## config.mk

```make
export PLATFORM = asap7
export DESIGN_NAME = store_buffer
export DESIGN_NICKNAME = d
export VERILOG_FILES = /design/src/rtl/store_buffer_pkg.sv /design/src/rtl/sb_fwd_merge.sv /design/src/rtl/store_buffer.sv
export SDC_FILE = /design/constraint.sdc
export NUM_CORES = 1
export LEC_CHECK = 0
export BUFFER_PORTS_ARGS = -buffer_cell BUFx4_ASAP7_75t_R
export CELL_PAD_IN_SITES_DETAIL_PLACEMENT = 1
export CELL_PAD_IN_SITES_GLOBAL_PLACEMENT = 1
export CORE_AREA = 0.8 0.8 30.4 21.7
export CORNER = BC
export DETAILED_ROUTE_END_ITERATION = 10
export DIE_AREA = 0 0 31.2 22.5
export PLACE_DENSITY = 0.65
export SLEW_MARGIN = 5
export SYNTH_ARGS = -nofsm -noshare
export SYNTH_HDL_FRONTEND = slang
export SYNTH_SLANG_ARGS = --single-unit
```

## constraint.sdc

```tcl
# times in ps, capacitances in fF
create_clock -name clk -period 311 [get_ports clk]
set_input_delay 62.2 -clock clk [delete_from_list [all_inputs] [get_ports clk]]
set_output_delay 62.2 -clock clk [all_outputs]
set_load 5 [all_outputs]
```

## src/rtl/store_buffer_pkg.sv

```systemverilog
`default_nettype none
// ============================================================================
// Module   : store_buffer_pkg
// Brief    : Shared types, constants and helpers for the posted-write store
//            buffer (entry layout, default depth, word-address slice).
// Revision : 1.0 - initial release
// ============================================================================
package store_buffer_pkg;

    localparam int SB_DEPTH_DEFAULT = 4;

    // Entries carry a fixed-width word address so the struct does not depend
    // on the top-level AW parameter; narrower addresses are zero-extended.
    localparam int SB_AW_MAX = 64;

    typedef struct packed {
        logic [SB_AW_MAX-1:0] waddr;
        logic [31:0]          data;
        logic [3:0]           be;
    } sb_entry_t;

    // Word-aligned form of a byte address (byte offset cleared).
    function automatic logic [SB_AW_MAX-1:0] sb_word_addr(input logic [SB_AW_MAX-1:0] a);
        return {a[SB_AW_MAX-1:2], 2'b00};
    endfunction

endpackage
`default_nettype wire

```

## src/rtl/sb_fwd_merge.sv

```systemverilog
`default_nettype none
// ============================================================================
// Module   : sb_fwd_merge
// Brief    : Per-lane store-to-load forwarding. Each byte lane takes the byte
//            from the youngest valid entry matching the load word address
//            with that lane enabled; unmatched lanes fall back to RAM data.
// Revision : 1.0 - initial release
// ============================================================================
module sb_fwd_merge
    import store_buffer_pkg::*;
#(
    parameter int DEPTH = SB_DEPTH_DEFAULT,
    parameter int PW    = $clog2(DEPTH),
    parameter int CW    = $clog2(DEPTH) + 1
) (
    input  logic                   i_rd,
    input  sb_entry_t [DEPTH-1:0]  i_entries,
    input  logic [PW-1:0]          i_rd_ptr,
    input  logic [CW-1:0]          i_count,
    input  logic [SB_AW_MAX-1:0]   i_waddr,
    input  logic [31:0]            i_mem_rdata,
    output logic [31:0]            o_rd_data
);

    logic [PW-1:0] w_idx;

    // Walk entries oldest to youngest so a younger match overwrites an older one.
    always_comb begin
        o_rd_data = i_mem_rdata;
        w_idx     = '0;
        for (int k = 0; k < DEPTH; k++) begin
            w_idx = i_rd_ptr + PW'(k);
            if (i_rd && (CW'(k) < i_count) && (i_entries[w_idx].waddr == i_waddr)) begin
                for (int l = 0; l < 4; l++) begin
                    if (i_entries[w_idx].be[l]) begin
                        o_rd_data[l*8 +: 8] = i_entries[w_idx].data[l*8 +: 8];
                    end
                end
            end
        end
    end

endmodule
`default_nettype wire

```

## src/rtl/store_buffer.sv

```systemverilog
`default_nettype none
// ============================================================================
// Module   : store_buffer
// Brief    : Posted-write store buffer between the MEM stage and a single-port
//            data RAM. Single-cycle store accept, FIFO drain under valid/ready,
//            coherent loads, full drain on fence.
//            Build option STORE_BUFFER_FWD_EN: byte-wise forwarding from
//            pending stores; without it, loads hitting a pending word stall.
// Revision : 1.0 - initial release
// ============================================================================
module store_buffer
    import store_buffer_pkg::*;
#(
    parameter int DEPTH = SB_DEPTH_DEFAULT,
    parameter int AW    = 32
) (
    input  logic          clk,
    input  logic          reset,
    input  logic          MemWriteM,
    input  logic          MemReadM,
    input  logic [AW-1:0] ALUResultM,
    input  logic [31:0]   WriteDataM,
    input  logic [3:0]    byteEnable,
    input  logic          drain_req,
    output logic [31:0]   RD_data,
    output logic          sb_stall,
    output logic          sb_empty,
    output logic          mem_wvalid,
    input  logic          mem_wready,
    output logic [AW-1:0] mem_waddr,
    output logic [31:0]   mem_wdata,
    output logic [3:0]    mem_wbe,
    output logic [AW-1:0] mem_raddr,
    input  logic [31:0]   mem_rdata
);

    localparam int PW = $clog2(DEPTH);
    localparam int CW = PW + 1;

    sb_entry_t [DEPTH-1:0] r_mem;
    logic [PW-1:0]         r_wr_ptr;
    logic [PW-1:0]         r_rd_ptr;
    logic [CW-1:0]         r_count;

    logic                  w_full;
    logic                  w_empty;
    logic                  w_push;
    logic                  w_pop;
    logic                  w_load_stall;
    logic [SB_AW_MAX-1:0]  w_ld_waddr;
    sb_entry_t             w_new;
    sb_entry_t             w_head;

    assign w_full     = (r_count == CW'(DEPTH));
    assign w_empty    = (r_count == '0);
    assign w_ld_waddr = sb_word_addr(SB_AW_MAX'(ALUResultM));

    // Full blocks a store regardless of a same-cycle pop, so stall never
    // depends on mem_wready.
    assign sb_stall = (MemWriteM & w_full) | (drain_req & ~w_empty) | w_load_stall;
    assign w_push   = MemWriteM & ~sb_stall;
    assign w_pop    = ~w_empty & mem_wready;

    assign w_new.waddr = w_ld_waddr;
    assign w_new.data  = WriteDataM;
    assign w_new.be    = byteEnable;

    assign w_head     = r_mem[r_rd_ptr];
    assign sb_empty   = w_empty;
    assign mem_wvalid = ~w_empty;
    assign mem_waddr  = AW'(w_head.waddr);
    assign mem_wdata  = w_head.data;
    assign mem_wbe    = w_head.be;
    assign mem_raddr  = {ALUResultM[AW-1:2], 2'b00};

`ifdef STORE_BUFFER_FWD_EN
    assign w_load_stall = 1'b0;

    sb_fwd_merge #(
        .DEPTH (DEPTH),
        .PW    (PW),
        .CW    (CW)
    ) u_fwd_merge (
        .i_rd        (MemReadM),
        .i_entries   (r_mem),
        .i_rd_ptr    (r_rd_ptr),
        .i_count     (r_count),
        .i_waddr     (w_ld_waddr),
        .i_mem_rdata (mem_rdata),
        .o_rd_data   (RD_data)
    );
`else
    logic [PW-1:0] w_off;

    // A load stalls while any live entry targets the same word.
    always_comb begin
        w_load_stall = 1'b0;
        w_off        = '0;
        for (int i = 0; i < DEPTH; i++) begin
            w_off = PW'(i) - r_rd_ptr;
            if ((CW'(w_off) < r_count) && (r_mem[i].waddr == w_ld_waddr)) begin
                w_load_stall = MemReadM;
            end
        end
    end

    assign RD_data = mem_rdata;
`endif

    // Entry storage; validity is tracked by pointers and count, not here.
    always_ff @(posedge clk) begin
        if (w_push) begin
            r_mem[r_wr_ptr] <= w_new;
        end
    end

    // Pointer and occupancy bookkeeping; reset discards pending stores.
    always_ff @(posedge clk or posedge reset) begin
        if (reset) begin
            r_wr_ptr <= '0;
            r_rd_ptr <= '0;
            r_count  <= '0;
        end else begin
            if (w_push) begin
                r_wr_ptr <= r_wr_ptr + 1'b1;
            end
            if (w_pop) begin
                r_rd_ptr <= r_rd_ptr + 1'b1;
            end
            case ({w_push, w_pop})
                2'b10:   r_count <= r_count + 1'b1;
                2'b01:   r_count <= r_count - 1'b1;
                default: r_count <= r_count;
            endcase
        end
    end

endmodule
`default_nettype wire

```

==> After elaboration in Yosys (flattened, before gate mapping) <==
Index checks and enable logic that the tools add are counted.
{ "word_totals": {"out_inout_bits": 135, "ff_bits": 407, "word_cells": 62} }
{ "op_classes": {"n_addsub": 8, "n_eq_ne": 7, "magnitude_cmp": 7, "n_reduce_logical": 7, "bitwise_logic": 8, "mux": 10} }
{ "op_table": {"columns": ["cell", "n"], "rows": [
  ["400-bit bitwise mux", 1],
  ["64-bit by 32-bit == test with 1-bit output", 4],
  ["100-bit binary-select mux with 2-bit select", 1],
  ["100-bit demux with 2-bit select", 1],
  ["100-bit two-way mux", 1],
  ["68-bit two-way mux", 1],
  ["2-bit by 3-bit < comparator with 1-bit output", 4],
  ["2-bit by 3-bit < comparator with 1-bit output (second input constant)", 2],
  ["3-bit case mux with 2 select lines", 1],
  ["1-bit logical AND", 5],
  ["2-bit by 1-bit adder with 2-bit output (second input constant)", 2],
  ["1-bit bitwise AND", 4],
  ["1-bit two-way mux", 4],
  ["1-bit by 2-bit subtractor with 2-bit output (first input constant)", 2],
  ["2-bit subtractor (first input constant)", 2],
  ["3-bit by 1-bit adder with 3-bit output (second input constant)", 1],
  ["3-bit == test (second input constant)", 1],
  ["3-bit logical NOT", 1],
  ["3-bit by 1-bit subtractor with 3-bit output (second input constant)", 1],
  ["2-bit by 1-bit == test with 1-bit output (second input constant)", 1],
  ["2-bit == test (second input constant)", 1],
  ["2-bit by 1-bit greater-or-equal comparator with 1-bit output (second input constant)", 1],
  ["1-bit inverter", 2],
  ["1-bit OR", 2],
  ["2-bit nonzero test", 1]
]} }

==> Depth between registers and ports, before layout <==
Gate-level depths: netlist of run 1.
{ "depth": {"word_depth": 12, "mapped_depth": 12, "ltp_nobuf": 8} }

==> Least setup slack after synthesis of run 1 <==
Ideal clock, no wire load.
{ "synth_path": {"path_type": "input port to flip-flop", "from": "input port ALUResultM[22]", "to": "register r_mem[302] in the netlist's numbering", "setup_ps": 15.1, "stages": 12, "required_time_ps": 295.9, "arrival_time_ps": 286.4, "path_slack_ps": 9.5, "cell_sequence": "BUFx3 XOR2x2 AND4x1 AND4x1 AND4x1 OR4x1 BUFx4f AO211x2 BUFx6f BUFx6f OR3x1 OA21x2"} }
{ "synth_via": {"elab_chain_len": 9} }
{ "synth_lines": {"columns": ["item", "line_no", "rtl"], "rows": [
  ["from (decl)", "store_buffer.sv:21", "input logic [AW-1:0] ALUResultM,"],
  ["64-bit by 32-bit == test with 1-bit output", "store_buffer.sv:101", "if ((CW'(w_off) < r_count) && (r_mem[i].waddr == w_ld_waddr)) begin"],
  ["1-bit logical AND", "store_buffer.sv:101", null],
  ["1-bit two-way mux (3 in a row)", "store_buffer.sv:101", null],
  ["1-bit two-way mux (*)", "store_buffer.sv:101", null],
  ["1-bit OR (*)", "store_buffer.sv:60", "assign sb_stall = (MemWriteM & w_full) | (drain_req & ~w_empty) | w_load_stall;"],
  ["1-bit inverter (*)", "store_buffer.sv:61", "assign w_push = MemWriteM & ~sb_stall;"],
  ["1-bit bitwise AND (*)", "store_buffer.sv:61", null],
  ["to (signal, indexed assignment)", "store_buffer.sv:113", "r_mem[r_wr_ptr] <= w_new;"],
  ["to (decl)", "store_buffer.sv:40", "sb_entry_t [DEPTH-1:0] r_mem;"]
]} }
Mark *: on every way between the ends. The rest lies on a longest branch, timed or not.
A chain may end at the register's enable or synchronous reset.

==> Final worst setup path of run 1 <==
{ "layout_path": {"from": "register r_count[1]", "to": "output port sb_stall"} }
{ "layout_via": {"elab_chain_len": 7} }
{ "layout_lines": {"columns": ["item", "line_no", "rtl"], "rows": [
  ["from (decl)", "store_buffer.sv:43", "logic [CW-1:0] r_count;"],
  ["from (signal assigned)", "store_buffer.sv:131", "2'b10: r_count <= r_count + 1'b1;"],
  ["from (signal assigned)", "store_buffer.sv:132", "2'b01: r_count <= r_count - 1'b1;"],
  ["from (signal assigned)", "store_buffer.sv:133", "default: r_count <= r_count;"],
  ["2-bit by 3-bit < comparator with 1-bit output", "store_buffer.sv:101", null],
  ["1-bit logical AND", "store_buffer.sv:101", null],
  ["1-bit two-way mux (4 in a row)", "store_buffer.sv:101", null],
  ["1-bit OR (*)", "store_buffer.sv:60", null],
  ["to (decl)", "store_buffer.sv:26", "output logic sb_stall,"]
]} }
Marked as above.

==> flow_summary.ini, run 1 <==
[run_status]
status = finished with violations
violations = negative setup slack

[synthesis]
syn-cell-area_sq_um = 212
syn_avg_cell_area_sq_um = 0.131
netlist_instances = 1623
synth_top_cells_by_area = DFFHQNx1 (36%), OA21x2 (13%), NAND2x1 (11%), XOR2x2 (7.0%), BUFx2 (5.0%)
synthFlopType = DFFHQNx1
synthDistinctLibCells = 35
ys_seq_elements = 271
ys_seq_area_frac = 0.376
yosys_warnings = 1
async_reset_ff_frac = 0.0258
synth_top_area_cell = DFFHQNx1
yosysTopAreaCellShare = 0.363

[die]
die_w_um = 31.2
num_rows = 77
core_sq_um = 614
die_h_um = 22.5
die_area_sq_um = 702
io_pins = 241
initial_core_util = 0.345

[pwr]
swShare = 0.368
pwr-share-clk = 0.099
pwr-share-comb = 0.607
p_leak_nw = 174
ir_drop_v = 0.00890
p_sw_mw = 3.80
power_density_nw_per_um2 = 41300
p_seq_frac = 0.294
p_int_mw = 6.54

[sta]
final-setup-viol-count = 102
fin_crit_sh = 1.06
slew_headroom = 0.487
finalWorstPathRequiredPeriod_ps = 329
tightest_slew_ps = 164
grt_setup_unrepaired = true
worst_slack_ps = -17.8
final-max-slew-violation-count = 0
clock_skew_ps = 6.77
hold_viol = 0
fmax_mhz = 3040

[placed_design]
gp_congestion = 0.567
place.detailed.hpwl_um = 3510
dpl_worst_slack_ps = -29.2
port_buffers = 170

[final_layout]
nNetsFinal = 1866
areaGrowthSynthToFinish_pct = 18.1
fillers = 3541
diodes = 0
drive_above_1_share = 0.496
ff_latch_area_sq_um = 79.6
multi_input_area_sq_um = 112
fin_util = 0.408

[clock_tree]
cts.sink_count = 271
clockBufferDepth = 3
root_buffer = BUFx8
clk_latency_ps = 67
cts_tree = built
cts_buffers = 16
path_clk_slew_ps = 14
htreeDepth = 1
ctsHoldBuffers = 0

[worst_setup_path]
r2r_slack_ps = -14
cp.required_ps = 249
endpoint_kind = primary output
r2r_cells = 13
crit_fanout = 3
cp-start-kind = flop
arrival_ps = 267
r2r-start = r_count[1]$_DFFE_PP0P_
regToRegEndpoint = r_mem[155]$_DFFE_PP_
critPathKind = flop to primary output

[route]
ant_nets = 0
wire_per_inst_um = 3.01
drtPass1Iterations = 4
drcViolationCount = 0
num_vias = 15200
drt_iter0_drc = 214
viasPerCell = 7.73
drt-total-wl_um = 5910

[global_routing]
grt_pass1_vias = 13500
grt_max_degree = 75
grt_use_total = 0.0917
grt_pass1_wl_um = 8000
grt-ovfl-total = 0

[job]
max_cap_viol_count = 0

[worst_hold_path]
holdCritPathClass = input pin to asynchronous set/reset pin
worst max-delay path by stage:
stage	startpoint	endpoint	slack [ps]	depth (start not counted)
after floorplan	ALUResultM[22]	r_mem[302]$_DFFE_PP_	10	12
after CTS	r_mem[45]$_DFFE_PP_	sb_stall	-18	7
after detailed placement	ALUResultM[24]	r_mem[360]$_DFFE_PP_	-29	10
after global placement	ALUResultM[24]	r_mem[352]$_DFFE_PP_	-29	10
after global routing	r_rd_ptr[1]$_DFFE_PP0P_	mem_wdata[13]	-25	8
final	r_count[1]$_DFFE_PP0P_	sb_stall	-18	8
state kept, by name, summed over array words and instances (netlist names):
| signal | flops |
|---|---|
| r_count | 3 |
| r_rd_ptr | 2 |
| r_wr_ptr | 2 |
| r_mem | 264 |
layout by cell type (no fill, tap or decap), drive strengths merged, types with 2 or more instances in the layout:
cell type	n
AND2	2
AND3	8
AND4	30
AND5	4
AO21	71
AO211	4
AOI22	2
BUF	342
DFFASRHQN	7
DFFHQN	264
INV	79
MAJ	2
NAND2	272
NOR2	4
OA21	267
OA211	72
OAI21	68
OR2	68
OR3	66
TIEHI	7
TIELO	4
XNOR2	6
XOR2	113
cell type report:
cell class | count | share of cell area
Tie cell | 11 | 0.00192
Clock buffer | 23 | 0.0236
Clock inverter | 4 | 0.00117
Timing Repair Buffer | 319 | 0.170
Inverter | 75 | 0.0134
Multi-Input combinational cell | 1066 | 0.449
Sequential cell | 271 | 0.318
Tap cell | 193 | 0.0225
synth_stat cells, types with 9 or more instances:
library cell  number
OA211x2           72
BUFx3             49
XOR2x2            93
XOR2x1            20
BUFx6f             9
OAI21x1           68
OA21x2           267
AND4x1            30
OR2x2             68
BUFx2            144
DFFHQNx1         264
INVx1             75
NAND2x1          272
OR3x1             66
AO21x1            71
power groups by stage:
stage / logic (mW) / registers [mW] / clock network, mW
CTS: 5.57 / 3.04 / 1.03
global placement: 5.24 / 3.11 / 0
global route: 6.50 / 3.07 / 1.07
finish: 6.28 / 3.04 / 1.02
detailed placement: 5.27 / 3.12 / 0
floorplan: 4.25 / 3.03 / 0
per-stage QoR:
step	area (sq um)	hold slack, ps	TNS (ps)	cells	power [mW]
2_1_floorplan	212	43.0	0	1632	7.28
4_1_cts	239	9.93	-19.8	1924	9.64
6_report	250	13.4	-555	1962	10.3
3_3_place_gp	228	43.6	-5561	1870	8.35
5_1_grt	250	10.3	-1350	1962	10.6
3_5_place_dp	228	43.7	-5339	1870	8.39
worst max-delay path, cell delays in order, from the launching register on:
cell and delay [ps]:
DFFASRHQNx1 48, BUFx3 21, INVx3 7, MAJx2 21, OA211x2 22, AND4x1 13, OR4x2 32, AO21x1 19
BUFx6f 15
routing by layer:
metal / vias up / wire [um] / GRT usage
M3: 800 / 2550 / 0.163
M1: 5544 / - / -
M7: - / 0 / 0
M4: 207 / 466 / 0.0228
M6: 0 / 0 / 0.000444
M5: 10 / 173 / 0.0180
M2: 8615 / 2720 / 0.247
timing repair:
| action | 4_1_cts | 5_1_grt |
|---|---|---|
| gates cloned | 5 | 25 |
| pin swaps | 33 | 52 |
| setup buffers | 22 | 16 |
| resized for setup | 59 | 188 |
| setup endpoints to repair | 67 | 79 |
logic make-up (layout without fill, tap and decap cells):
logic type / after synthesis / after routing / synth area share
compound gates: 488 / 488 / 0.243
fa+ha+maj: 2 / 2 / 0.00124
xor+xnor: 119 / 119 / 0.0914
flops: 271 / 271 / 0.376
buf+inv: 284 / 421 / 0.0953
other cells: 2 / 11 / 0.000413
simple gates: 457 / 457 / 0.193
No activity file was read; power rests on OpenSTA's default activity.
==> inputs of run 2 (changes only) <==
--- a/config.mk
+++ b/config.mk
@@ -12,7 +12,8 @@
 export CORNER = BC
 export DETAILED_ROUTE_END_ITERATION = 10
 export DIE_AREA = 0 0 31.2 22.5
-export PLACE_DENSITY = 0.65
+export PLACE_DENSITY = 0.67
+export SKIP_CTS_REPAIR_TIMING = 1
 export SLEW_MARGIN = 5
 export SYNTH_ARGS = -nofsm -noshare
 export SYNTH_HDL_FRONTEND = slang
==> constraint.sdc (replaced) <==
# times in ps, capacitances in fF
create_clock -name clk -period 300 [get_ports clk]
set_input_delay 60 -clock clk [delete_from_list [all_inputs] [get_ports clk]]
set_output_delay 60 -clock clk [all_outputs]
set_load 5 [all_outputs]
==> flow_summary.ini, run 2 (synthesis gave the netlist of run 1 again) <==
[die]
die_h_um = 22.5
num_rows = 77
core_sq_um = 614
io_pins = 241
initial_core_util = 0.345
die_area_sq_um = 702
die_w_um = 31.2

[run_status]
violations = negative setup slack
status = finished with violations

[clock_tree]
root_buffer = BUFx8
clk_latency_ps = 69
cts_buffers = 16
clockBufferDepth = 3
path_clk_slew_ps = 14
htreeDepth = 1
cts_tree = built
cts.sink_count = 271

[sta]
worst_slack_ps = -45.3
clock_skew_ps = 8.69
slew_headroom = 0.504
final-setup-viol-count = 248
tns_ps = -2751
fin_crit_sh = 1.15
tightest_slew_ps = 159
fin_hold_ws_ps = 9.58
grt_setup_unrepaired = true
finalWorstPathRequiredPeriod_ps = 345
fmax_mhz = 2900
final-max-slew-violation-count = 0
hold_viol = 0

[pwr]
ir_drop_v = 0.00908
p_leak_nw = 193
p_sw_mw = 3.97
swShare = 0.367
pwr-share-comb = 0.604
pwr-share-clk = 0.107
p_int_mw = 6.87
power_density_nw_per_um2 = 41400
p_seq_frac = 0.289

[global_routing]
grt_pass1_wl_um = 7840
grtUsagem2 = 0.236
grt_pass1_vias = 13800
grt-ovfl-total = 0
grt.busiest_layer = M2
grt_util_m3 = 0.163
globalRoutem4Util = 0.0202
grt_max_degree = 121
grt_use_total = 0.0890

[final_layout]
drive_above_1_share = 0.534
largest_reg_flops = 264
regMostFlops = r_mem
mostFrequentLayoutCell = OA21x2
nNetsFinal = 1935
diodes = 0
fin_cells = 2032
most-common-layout-cells = OA21x2 (267), DFFHQNx1 (262), NAND2x1 (230), BUFx4 (143), BUFx3 (112)
areaGrowthSynthToFinish_pct = 23.4
reg_top3 = r_mem: 264 flops, r_count: 3 flops

[route]
drcViolationCount = 0
drt-total-wl_um = 5940
ant_nets = 0
wire_per_inst_um = 2.93
m2Wirelength_um = 2720
drtPass1Iterations = 5
route.m4.wl_um = 482
route.m3.wl_um = 2580
drt_iter0_drc = 210
num_vias = 15600
viasPerCell = 7.66

[worst_setup_path]
cp.required_ps = 240
arrival_ps = 285
endpoint_kind = primary output
crit_fanout = 4
critPathKind = flop to primary output
cp-start-kind = flop

[placed_design]
dpl.cell_count = 1907
port_buffers = 170
place.detailed.hpwl_um = 3680
gp_congestion = 0.547

[job]
max_cap_viol_count = 0

[worst_hold_path]
holdCritPathClass = input pin to asynchronous set/reset pin
## run 2: changes by cell type in the layout (fill, tap and decap cells not counted), moves of 21 or more
cell | before | now
BUFx12f | 22 | 43
BUFx3 | 66 | 112
BUFx4 | 105 | 143
BUFx6f | 107 | 73
NAND2x1 | 268 | 230
NAND2x2 | 4 | 42
## run 2: routing by layer
| layer | part of all wire | vias up |
|---|---|---|
| M1 | - | 5683 |
| M2 | 0.46 | 8888 |
| M3 | 0.43 | 796 |
| M4 | 0.081 | 174 |
| M5 | 0.027 | 16 |
| M6 | 0.00017 | 0 |
| M7 | 0 | - |
## run 2: stage by stage
step	utilization	total power [mW]	setup slack [ps]	instance area, sq um
after CTS	0.389	9.96	-74.1	239
after global routing	0.426	11.2	-55.5	262
after floorplan	-	7.55	0.701	212
after detailed placement	0.377	8.81	-39.8	232
after global placement	0.377	8.76	-40.3	232
final	0.426	10.8	-45.3	262
## run 2: critical path, cell delays in order (launching register included)
cell and delay, ps:
DFFASRHQNx1 51, BUFx3 18, AOI21x1 9, AND2x2 16, AO21x1 15, OA211x2 22, OR4x2 38, BUFx6f 16
AO21x1 16, BUFx6f 14
## run 2: path summary, 6_finish.rpt
path,start,cells after the start,slack [ps],to
setup reg to reg,r_mem[53]$_DFFE_PP_,13,-17,r_wr_ptr[1]$_DFFE_PP0P_
hold / removal,reset,2,10,r_wr_ptr[1]$_DFFE_PP0P_
setup / recovery,r_rd_ptr[0]$_DFFE_PP0P_,9,-45,sb_stall
max in group asynchronous,reset,2,278,r_rd_ptr[1]$_DFFE_PP0P_
hold reg to reg,r_mem[100]$_DFFE_PP_,2,44,r_mem[100]$_DFFE_PP_
min in group clk,WriteDataM[27],2,12,r_mem[31]$_DFFE_PP_
## run 2: layout make-up
cell class	instances	area [sq um]
clock inverter	4	0.685
tap	193	5.63
multi-input combinational	1067	115
clock buffer	24	6.53
tie	11	0.481
timing repair buffer	387	50.5
fill	3555	353
sequential	271	79.7
inverter	75	3.32
## run 2: power groups by stage
stage / Combinational (mW) / Clock [mW] / Sequential [mW]
after detailed placement: 5.63 / 0 / 3.18
after floorplan: 4.40 / 0 / 3.14
final: 6.55 / 1.16 / 3.13
after global placement: 5.60 / 0 / 3.17
after CTS: 5.65 / 1.18 / 3.13
after global routing: 6.78 / 1.22 / 3.17
